===== src/rtl/dll_lock_ctrl.sv =====
// FMDLL lock controller: SAR acquisition of the DCDL delay code, then +/-1 tracking with lock detect.
// Optional macro DLL_TRACK_FILTER_EN: a tracking step needs FILT_LEN consecutive agreeing samples.
module dll_lock_ctrl #(
    parameter int CODE_W   = 6,
    parameter int SETTLE   = 4,
    parameter int LOCK_CNT = 8,
    parameter int FILT_LEN = 4
) (
    input  logic              CLK_exit,
    input  logic              rst_n,
    input  logic              start,
    input  logic              pd_valid,
    input  logic              pd_lead,
    output logic [CODE_W-1:0] code,
    output logic              busy,
    output logic              locked,
    output logic              lock_lost
);

    typedef enum logic [1:0] {IDLE = 2'd0, SAR = 2'd1, TRACK = 2'd2} state_t;

`ifdef DLL_TRACK_FILTER_EN
    localparam int STEP_LEN = FILT_LEN;
`else
    localparam int STEP_LEN = 1;
`endif

    localparam int IDX_W = (CODE_W > 1) ? $clog2(CODE_W) : 1;
    localparam int SET_W = $clog2(SETTLE + 1);
    localparam int LCK_W = $clog2(LOCK_CNT + 1);
    localparam int RUN_W = $clog2(FILT_LEN + 1);

    localparam logic [CODE_W-1:0] MIDSCALE  = CODE_W'(1) << (CODE_W - 1);
    localparam logic [CODE_W-1:0] CODE_MAX  = '1;
    localparam logic [IDX_W-1:0]  IDX_TOP   = IDX_W'(CODE_W - 1);
    localparam logic [SET_W-1:0]  SETTLE_LD = SET_W'(SETTLE);
    localparam logic [LCK_W-1:0]  LOCK_FULL = LCK_W'(LOCK_CNT);
    localparam logic [RUN_W-1:0]  RUN_FULL  = RUN_W'(STEP_LEN);

    state_t            state_reg, state_next;
    logic [CODE_W-1:0] code_reg, code_next;
    logic [CODE_W-1:0] ref_reg, ref_next;
    logic [IDX_W-1:0]  idx_reg, idx_next;
    logic [SET_W-1:0]  settle_reg, settle_next;
    logic [LCK_W-1:0]  lcnt_reg, lcnt_next;
    logic [RUN_W-1:0]  run_reg, run_next;
    logic              dir_reg, dir_next;
    logic              locked_reg, locked_next;
    logic              lost_reg, lost_next;
    logic              busy_reg;

    logic              consume;
    logic              in_win;
    logic [RUN_W-1:0]  run_inc;
    logic [IDX_W-1:0]  idx_dec;

    assign consume = pd_valid && (settle_reg == '0);
    assign idx_dec = idx_reg - 1'b1;

    always_comb begin
        state_next  = state_reg;
        code_next   = code_reg;
        ref_next    = ref_reg;
        idx_next    = idx_reg;
        settle_next = (settle_reg != '0) ? settle_reg - 1'b1 : settle_reg;
        lcnt_next   = lcnt_reg;
        run_next    = run_reg;
        dir_next    = dir_reg;
        locked_next = locked_reg;
        lost_next   = 1'b0;
        in_win      = 1'b0;
        run_inc     = RUN_W'(1);

        case (state_reg)
            IDLE: begin
                if (start) begin
                    state_next  = SAR;
                    code_next   = MIDSCALE;
                    idx_next    = IDX_TOP;
                    settle_next = SETTLE_LD;
                end
            end

            SAR: begin
                if (consume) begin
                    if (!pd_lead) begin
                        code_next[idx_reg] = 1'b0;
                    end
                    if (idx_reg != '0) begin
                        code_next[idx_dec] = 1'b1;
                        idx_next           = idx_dec;
                        settle_next        = SETTLE_LD;
                    end else begin
                        state_next  = TRACK;
                        ref_next    = code_next;
                        lcnt_next   = '0;
                        run_next    = '0;
                        settle_next = SETTLE_LD;
                    end
                end
            end

            TRACK: begin
                if (start) begin
                    // Re-acquire; the pending sample is dropped and lock clears silently.
                    state_next  = SAR;
                    code_next   = MIDSCALE;
                    idx_next    = IDX_TOP;
                    settle_next = SETTLE_LD;
                    locked_next = 1'b0;
                    lcnt_next   = '0;
                end else if (consume) begin
                    run_inc  = (run_reg != '0 && pd_lead == dir_reg) ? run_reg + 1'b1 : RUN_W'(1);
                    dir_next = pd_lead;
                    if (run_inc == RUN_FULL) begin
                        run_next = '0;
                        // A step pinned at either end leaves code and settle untouched.
                        if (pd_lead && code_reg != CODE_MAX) begin
                            code_next   = code_reg + 1'b1;
                            settle_next = SETTLE_LD;
                        end else if (!pd_lead && code_reg != '0) begin
                            code_next   = code_reg - 1'b1;
                            settle_next = SETTLE_LD;
                        end
                    end else begin
                        run_next = run_inc;
                    end

                    // One extra bit so the +/-1 window does not wrap at the code limits.
                    in_win = (({1'b0, code_next} + 1'b1) >= {1'b0, ref_reg}) &&
                             ({1'b0, code_next} <= ({1'b0, ref_reg} + 1'b1));
                    if (in_win) begin
                        if (lcnt_reg != LOCK_FULL) begin
                            lcnt_next = lcnt_reg + 1'b1;
                        end
                        locked_next = (lcnt_next == LOCK_FULL);
                    end else begin
                        ref_next    = code_next;
                        lcnt_next   = '0;
                        locked_next = 1'b0;
                        lost_next   = locked_reg;
                    end
                end
            end

            default: begin
                state_next = IDLE;
            end
        endcase
    end

    always_ff @(posedge CLK_exit) begin
        if (!rst_n) begin
            state_reg  <= IDLE;
            code_reg   <= '0;
            ref_reg    <= '0;
            idx_reg    <= '0;
            settle_reg <= '0;
            lcnt_reg   <= '0;
            run_reg    <= '0;
            dir_reg    <= 1'b0;
            locked_reg <= 1'b0;
            lost_reg   <= 1'b0;
            busy_reg   <= 1'b0;
        end else begin
            state_reg  <= state_next;
            code_reg   <= code_next;
            ref_reg    <= ref_next;
            idx_reg    <= idx_next;
            settle_reg <= settle_next;
            lcnt_reg   <= lcnt_next;
            run_reg    <= run_next;
            dir_reg    <= dir_next;
            locked_reg <= locked_next;
            lost_reg   <= lost_next;
            busy_reg   <= (state_next == SAR);
        end
    end

    assign code      = code_reg;
    assign busy      = busy_reg;
    assign locked    = locked_reg;
    assign lock_lost = lost_reg;

endmodule


===== config.mk =====
export PLATFORM = ihp-sg13g2
export DESIGN_NAME = dll_lock_ctrl
export DESIGN_NICKNAME = d
export VERILOG_FILES = /design/src/rtl/dll_lock_ctrl.sv
export SDC_FILE = /design/constraint.sdc
export NUM_CORES = 1
export LEC_CHECK = 0
export BUFFER_PORTS_ARGS = -buffer_cell sg13g2_buf_2
export CAP_MARGIN = 20
export CORE_AREA = 22 22 139 130
export CTS_CLUSTER_DIAMETER = 150
export DETAILED_ROUTE_END_ITERATION = 12
export DIE_AREA = 0 0 161 152
export PLACE_DENSITY = 0.53
export SYNTH_ARGS = -nofsm -noshare
export SYNTH_HDL_FRONTEND = slang
export SYNTH_SLANG_ARGS = --single-unit

===== constraint.sdc =====
create_clock -name CLK_exit -period 4.5 [get_ports CLK_exit]
set_input_delay 0.45 -clock CLK_exit [delete_from_list [all_inputs] [get_ports CLK_exit]]
set_output_delay 0.45 -clock CLK_exit [all_outputs]
set_load 0.05 [all_outputs]

==> out/results.txt, run 1 <==
number of maximum-capacitance constraint violations - 0
CP Data Required Time - 4620 ps
detailed router's first-iteration violation count - 181
DP HPWL - 8.063 mm
number of standard-cell rows in the floorplan - 28
final period utilization - 0.6057
RR Endpoint - ref_reg[3]
worst setup path endpoint - ref_reg[3]
portion of synthesized cell area occupied by the leading cell type - 0.3086
summed negative setup slack over all endpoints - 0 ps
weighted congestion reported at the end of routability-driven placement - 0.4850
GRT Resource Usage Total - 0.05669
cell with the most instances after synthesis - sg13g2_o21ai_1
top cell type by total area after synthesis - sg13g2_dfrbpq_1
predominant post-synthesis flop cell - sg13g2_dfrbpq_1
via count of the first global-routing pass - 2619
r2r startpoint - code[0]
share of final-layout standard cells stronger than drive strength 1 - 0.06250
number of register bits inferred by synthesis - 30
crit-path max FO - 8
Area Growth Syn to Fin - 9.067%
Worst EP arrival - 2840 ps
post-cts repair resize count - 0
antenna violations before repair - 0
max-fanout violation count - 0
final critical-path required period - 2726 ps
Pre-antenna DRT Iters - 4
cell depth of the worst flop-to-flop path - 14
hold_buf cts - 0
vias after detailed routing - 2756
type of element capturing the critical path - flop
sum of routed wire segments on Metal2 - 5.412 mm
# nets final - 437
y dimension of the die - 152 um
Die X-Extent - 161 um
synthesis warning total - 1
total of endpoints with negative setup slack in the final report - 0
Setup crit start kind - flop
maximum number of buffers from clock root to sink - 2
count of boundary I/O pins - 14
worst-skew pair later-pin latency - 230 ps
starting density of the core - 0.3858
number of levels the H-tree was split into - 3
Core Area - 12350 um^2
source of the critical timing path - code[0]
critical path class - flop to flop
first-pass GRT wire length - 16.15 mm
routed wire length - 10.30 mm
Worst Hold Margin - 300.9 ps
clock tree from TritonCTS - done
leakage power - 0.4602 uW
worst-margin pin slew - 558.5 ps
top cells by area in the synthesized netlist - sg13g2_dfrbpq_1, sg13g2_o21ai_1, sg13g2_a21oi_1
Final Hold Vio Count - 0
Die Outline Area - 24470 um^2
DRC errors left - 0
length of routed Metal3 wiring - 4.644 mm
clock-pin slew of the registers on the worst-case setup and hold paths - 40 ps
final std cells w/o fill - 432
Peak Freq - 0.3669 GHz
relative max-transition margin - 0.7773
maximum ir drop on the vdd rail - 1.124 mV
total clock sinks - 30
synthesized area - 4763 um^2
Synth Instances - 379
result of the run - complete, no violations
Wirelength per Cell - 23.83 um
Clock Tree Root - sg13g2_buf_4
Pins Over Slew Limit - 0
Max Clock Skew - 3.404 ps
TritonCTS Buffers - 9
total of fill cells in the finished design - 807
number of nets with antenna violations after routing - 0
tap cell count - 0
library cells used by synthesis - 35
pin count of the biggest net entering global routing - 9
ratio of routed vias to standard cells - 6.380
synthesized area divided by synthesized cell count - 12.57 um^2
GR Overflow Total - 0
Cell Count Post-Placement - 421
antenna cells - 0
setup slack of the most critical reg-to-reg path - 1770 ps
setup repair after global routing missed its margin - false
classification of the worst-slack hold path - flop to flop
ratio of total power to cell area - 131.1 nW/um^2
Metal4 WL - 239 um
share of synthesized area occupied by flip-flops and latches - 0.3086
top cells by count, synth - sg13g2_o21ai_1, sg13g2_nor2_1, sg13g2_nand2_1, sg13g2_a21oi_1, sg13g2_dfrbpq_1
PortBufs - 13
total setup buffers inserted after CTS - 0
[through the flow]
stage          total power [uW]    util  setup slack (ps)  area, um^2
2_1_floorplan             505.4       -              2299        4973
3_3_place_gp              542.8  0.4093              1674        5053
3_5_place_dp              542.8  0.4093              1639        5053
4_1_cts                   683.6  0.4208              1801        5195
5_1_grt                   712.8  0.4208              1524        5195
6_report                  680.8  0.4208              1774        5195
[worst min path at each step]
stage	endpoint	cells past startpoint	slack (ps)	start
3_3_place_gp	settle_reg[0]	1	280	settle_reg[0]
5_1_grt	settle_reg[0]	1	310	settle_reg[0]
2_1_floorplan	settle_reg[0]	1	260	settle_reg[0]
6_report	settle_reg[0]	1	300	settle_reg[0]
3_5_place_dp	settle_reg[0]	1	290	settle_reg[0]
4_1_cts	settle_reg[0]	1	300	settle_reg[0]
[layer usage]
metal,vias up,track usage,part of all wire
Metal5,-,0,0
Metal4,0,0,0.023
Metal3,50,0.09179,0.45
Metal2,1250,0.1403,0.53
Metal1,1456,-,-
[placed cells by master, fill, tap and decap left out, drive strengths merged, types with 7 or more instances in the layout]
| cell | instances |
|---|---|
| and2 | 8 |
| a21o | 12 |
| nand3 | 14 |
| nand4 | 8 |
| a22oi | 17 |
| inv | 23 |
| a21oi | 31 |
| buf | 44 |
| o21ai | 53 |
| nand3b | 9 |
| nand2b | 11 |
| dfrbpq | 30 |
| or3 | 7 |
| tiehi | 30 |
| nor3 | 16 |
| nand2 | 35 |
| or2 | 7 |
| nor2 | 37 |
| a221oi | 11 |
| nor2b | 8 |
[layout make-up]
class,count,area (um^2),share of cell area
Multi-Input combinational cell,305,2974,0.5725
Clock inverter,2,10.89,0.002096
Tie cell,30,217.7,0.04191
Clock buffer,9,130.6,0.02515
Timing Repair Buffer,35,277.6,0.05344
Sequential cell,30,1470,0.2829
Inverter,21,114.3,0.02200
[cells by family (layout without fill, tap and decap cells)]
logic type,Yosys count,in the layout,synth area share
other cells,1,30,0.001524
compound gates,124,124,0.2643
xor+xnor,5,5,0.01524
buf+inv,43,67,0.06553
simple gates,174,174,0.3372
flops,30,30,0.3086
mux,2,2,0.007620
[power by group]
group	switching, uW	internal, uW
Sequential	10.7	374
Combinational	104	53.1
Clock	65.1	74.2
[worst max-delay path, stage by stage, from the launching register on]
cell	delay, ps
sg13g2_dfrbpq_1	230
sg13g2_buf_1	180
sg13g2_buf_1	170
sg13g2_nor4_2	270
sg13g2_and2_1	150
sg13g2_a21o_1	110
sg13g2_a22oi_1	170
sg13g2_buf_1	170
sg13g2_or3_1	200
sg13g2_and2_1	90
sg13g2_a221oi_1	200
sg13g2_a221oi_1	200
sg13g2_buf_1	170
sg13g2_or4_1	220
sg13g2_and3_1	80
Power figures use the tool's default switching activity.
==> inputs of run 2 (changes only) <==
PLACE_DENSITY = 0.55   (was 0.53)
clock period = 2.25 ns   (was 4.5 ns; I/O delays follow)
==> out/results.txt, run 2 (synthesis gave the netlist of run 1 again) <==
result of the run - complete, no violations
DP HPWL - 8.232 mm
type of element capturing the critical path - flop
Pins Over Slew Limit - 0
source of the critical timing path - code[2]
Clock Tree Root - sg13g2_buf_4
vias after detailed routing - 3006
final period utilization - 0.9623
maximum number of buffers from clock root to sink - 2
max-fanout violation count - 0
first-pass GRT wire length - 16.73 mm
# nets final - 490
hold_buf cts - 0
worst-skew pair later-pin latency - 230 ps
commonest cells after routing, fill and taps aside - sg13g2_buf_1, sg13g2_o21ai_1, sg13g2_nor2_1
antenna violations before repair - 0
commonest non-fill, non-tap cell in the layout - sg13g2_buf_1
Worst EP arrival - 2290 ps
Flop pwr share - 0.544
switch share - 0.2645
final std cells w/o fill - 485
clock group share of total power - 0.199
starting density of the core - 0.3858
clock-pin slew of the registers on the worst-case setup and hold paths - 40 ps
Comb power frac - 0.257
final critical-path required period - 2165 ps
Die Outline Area - 24470 um^2
relative max-transition margin - 0.8588
number of levels the H-tree was split into - 3
Wirelength per Cell - 21.93 um
Peak Freq - 0.4619 GHz
pin count of the biggest net entering global routing - 9
final worst-path setup slack - 84.91 ps
CP Data Required Time - 2370 ps
detailed router's first-iteration violation count - 224
DRC errors left - 0
number of maximum-capacitance constraint violations - 0
Metal4 WL - 496 um
Max Clock Skew - 6.692 ps
PortBufs - 13
worst-margin pin slew - 354.1 ps
tap cell count - 0
share of final-layout standard cells stronger than drive strength 1 - 0.1031
number of standard-cell rows in the floorplan - 28
Worst Hold Margin - 244.3 ps
weighted congestion reported at the end of routability-driven placement - 0.4891
leakage power - 0.4326 uW
TritonCTS Buffers - 9
number of nets with antenna violations after routing - 0
Final Hold Vio Count - 0
Setup crit start kind - flop
summed negative setup slack over all endpoints - 0 ps
critical path class - flop to flop
crit-path max FO - 7
count of boundary I/O pins - 14
clock tree from TritonCTS - done
length of routed Metal3 wiring - 4.632 mm
via count of the first global-routing pass - 2925
P_int - 1037 uW
Placement Setup Slack - -84.21 ps
Cell Count Post-Placement - 453
classification of the worst-slack hold path - input port to flop
footprint of the flip-flops and latches - 1481 um^2
antenna cells - 0
total of endpoints with negative setup slack in the final report - 0
post-route total power - 1411 uW
y dimension of the die - 152 um
Die X-Extent - 161 um
routed wire length - 10.64 mm
Pre-antenna DRT Iters - 4
setup slack of the most critical reg-to-reg path - 80 ps
r2r startpoint - code[2]
ratio of total power to cell area - 250.3 nW/um^2
net load switching power - 373.2 uW
maximum ir drop on the vdd rail - 1.679 mV
total clock sinks - 30
GRT Resource Usage Total - 0.05850
sum of routed wire segments on Metal2 - 5.508 mm
ratio of routed vias to standard cells - 6.198
total of fill cells in the finished design - 809
Area Growth Syn to Fin - 18.36%
GR Overflow Total - 0
total area of multi-input combinational cells - 2983 um^2
Core Area - 12350 um^2
startpoint of the most critical hold path - start
## run 2: cell count changes in the layout (fill, tap and decap cells not counted), sizes merged
cell	delta
buf	+53
## run 2: worst paths after layout
| check | endpoint | cells past startpoint |
|---|---|---|
| worst max-delay path | ref_reg[3] | 12 |
| worst min-delay path | lock_lost | 4 |
| worst max register to register | ref_reg[3] | 12 |
| worst min register to register | settle_reg[0] | 1 |
## run 2: area by class of cell
class	count	area share
repair buffers	88	0.1242
tie cells	30	0.03862
clock buffers	9	0.02317
flip-flops and latches	30	0.2626
multi-input cells	305	0.5291
clock inverters	2	0.001931
inverters	21	0.02028
## run 2: metal layers
| metal | part of all wire | global-route usage | vias up |
|---|---|---|---|
| Metal5 | 0 | 0 | - |
| Metal4 | 0.047 | 0.0005530 | 0 |
| Metal3 | 0.44 | 0.09065 | 87 |
| Metal2 | 0.52 | 0.1495 | 1354 |
| Metal1 | - | - | 1565 |
## run 2: power groups by stage
stage / logic [uW] / clock network, uW / registers, uW
4_1_cts: 341 / 291 / 765
6_report: 362 / 281 / 767
5_1_grt: 397 / 317 / 769
2_1_floorplan: 227 / 0 / 783
3_5_place_dp: 338 / 0 / 773
3_3_place_gp: 339 / 0 / 773
## run 2: timing repair
action                                  in CTS  in global routing
resized for setup                            0                 14
pin swaps                                    1                 19
gates cloned                                 0                  0
setup buffers                                2                 19
endpoints found under the setup margin       1                 12
## run 2: critical path, cell delays in order (launching register included)
cell and delay, ps:
sg13g2_dfrbpq_2 230, sg13g2_and4_2 240, sg13g2_a22oi_1 130, sg13g2_buf_1 110
sg13g2_and2_1 100, sg13g2_a221oi_1 250, sg13g2_o21ai_1 130, sg13g2_a221oi_1 180
sg13g2_or4_1 170, sg13g2_a221oi_1 110, sg13g2_buf_1 120, sg13g2_or4_1 200
sg13g2_and3_1 80
## run 2: stage by stage
stage / utilization / area [um^2]
3_3_place_gp: 0.4303 / 5313
5_1_grt: 0.4566 / 5637
2_1_floorplan: - / 4973
6_report: 0.4566 / 5637
4_1_cts: 0.4430 / 5469
3_5_place_dp: 0.4303 / 5313
==> inputs of run 3 (changes only) <==
==> constraint.sdc (replaced) <==
create_clock -name CLK_exit -period 2.25 [get_ports CLK_exit]
set_input_delay 0.1125 -clock CLK_exit [delete_from_list [all_inputs] [get_ports CLK_exit]]
set_output_delay 0.1125 -clock CLK_exit [all_outputs]
set_load 0.05 [all_outputs]
==> out/results.txt, run 3 (synthesis gave the netlist of run 1 again) <==
hold_buf cts - 0
routed wire length - 10.74 mm
final worst-path setup slack - 63.36 ps
source of the critical timing path - code[1]
GR Overflow Total - 0
Core Area - 12350 um^2
tap cell count - 0
Worst EP arrival - 2280 ps
TritonCTS Buffers - 9
final period utilization - 0.9718
r2r startpoint - code[1]
number of maximum-capacitance constraint violations - 0
setup slack of the most critical reg-to-reg path - 60 ps
setup repair after global routing missed its margin - true
Area Growth Syn to Fin - 19.77%
maximum number of buffers from clock root to sink - 2
net load switching power - 372.8 uW
share of final-layout standard cells stronger than drive strength 1 - 0.1227
detailed router's first-iteration violation count - 159
result of the run - complete, no violations
number of standard-cell rows in the floorplan - 28
classification of the worst-slack hold path - input port to flop
GRT Resource Usage Total - 0.05878
Pre-antenna DRT Iters - 4
post-route total power - 1417 uW
total clock sinks - 30
Cell Count Post-Placement - 445
Setup crit start kind - flop
critical path class - flop to flop
weighted congestion reported at the end of routability-driven placement - 0.4825
worst-skew pair later-pin latency - 220 ps
clock tree from TritonCTS - done
number of levels the H-tree was split into - 3
final std cells w/o fill - 489
Peak Freq - 0.4573 GHz
P_int - 1044 uW
Max Clock Skew - 4.989 ps
pin count of the biggest net entering global routing - 9
cell depth of the worst flop-to-flop path - 13
PortBufs - 13
clock-pin slew of the registers on the worst-case setup and hold paths - 40 ps
crit-path max FO - 7
switch share - 0.2631
Comb power frac - 0.260
max-fanout violation count - 0
# nets final - 494
leakage power - 0.4245 uW
vias after detailed routing - 3015
Die Outline Area - 24470 um^2
RR Endpoint - lcnt_reg[2]
Clock Tree Root - sg13g2_buf_4
relative max-transition margin - 0.8640
first-pass GRT wire length - 16.89 mm
via count of the first global-routing pass - 2890
DP HPWL - 8.195 mm
worst-margin pin slew - 341.1 ps
ratio of total power to cell area - 248.4 nW/um^2
y dimension of the die - 152 um
total of endpoints with negative setup slack in the final report - 0
antenna violations before repair - 0
clock group share of total power - 0.198
count of boundary I/O pins - 14
antenna cells - 0
post-route core utilization - 0.4621
Worst Hold Margin - 131.4 ps
worst setup path endpoint - lcnt_reg[2]
Wirelength per Cell - 21.95 um
type of element capturing the critical path - flop
Final Hold Vio Count - 0
Die X-Extent - 161 um
number of nets with antenna violations after routing - 0
final critical-path required period - 2187 ps
ratio of routed vias to standard cells - 6.166
maximum ir drop on the vdd rail - 4.591 mV
commonest cells after routing, fill and taps aside - sg13g2_buf_1, sg13g2_o21ai_1, sg13g2_nor2_1
Placement Setup Slack - -8.393 ps
CP Data Required Time - 2350 ps
commonest non-fill, non-tap cell in the layout - sg13g2_buf_1
DRC errors left - 0
Flop pwr share - 0.543
Pins Over Slew Limit - 0
starting density of the core - 0.3858
run 3: cell count changes in the layout (fill, tap and decap cells not counted), sizes merged:
cell,delta
buf,+4
run 3: stage by stage:
step	cell area [um^2]	TNS [ps]
2_1_floorplan	4973	0
3_3_place_gp	5233	0
3_5_place_dp	5233	-15.22
4_1_cts	5383	0
5_1_grt	5704	-421.0
6_report	5704	0
run 3: layout make-up:
type	instances	area [um^2]
inverter	21	114.3
clock buffer	9	130.6
clock inverter	2	10.89
multi-input combinational	305	3008
timing repair buffer	92	736.6
fill	812	6641
sequential	30	1486
tie	30	217.7
run 3: worst min path at each step:
stage,from,endpoint,slack [ps],cells past startpoint
6_report,start,lock_lost,130,4
5_1_grt,start,lock_lost,120,4
4_1_cts,start,lock_lost,120,4
3_5_place_dp,settle_reg[0],settle_reg[0],280,1
3_3_place_gp,settle_reg[0],settle_reg[0],270,1
2_1_floorplan,start,lock_lost,240,3
run 3: power by group through the flow:
stage	clock, uW	combinational, uW	sequential [uW]
finish	280	368	769
global route	312	407	772
CTS	288	329	767
detailed placement	0	327	775
global placement	0	326	774
floorplan	0	227	783
run 3: worst max-delay path, cell delays in order, from the launching register on:
cell	delay, ps
sg13g2_dfrbpq_2	210
sg13g2_buf_4	100
sg13g2_or3_1	170
sg13g2_o21ai_1	170
sg13g2_buf_1	110
sg13g2_a21o_1	130
sg13g2_a221oi_1	110
sg13g2_nor3_2	120
sg13g2_a221oi_1	100
sg13g2_or4_1	260
sg13g2_a221oi_1	180
sg13g2_buf_2	140
sg13g2_nand4_1	150
sg13g2_o21ai_1	120
run 3: routing by layer:
metal / GRT usage / routed length [um] / part of all wire
Metal2: 0.1445 / 5563 / 0.52
Metal3: 0.09506 / 4750 / 0.44
Metal4: 0.001106 / 421 / 0.039
Metal5: 0 / 0 / 0
run 3: repair_timing:
item | in CTS | in global routing
pin swaps | 1 | 34
gates resized for setup | 1 | 30
endpoints found under the setup margin | 3 | 11
setup buffers | 1 | 32
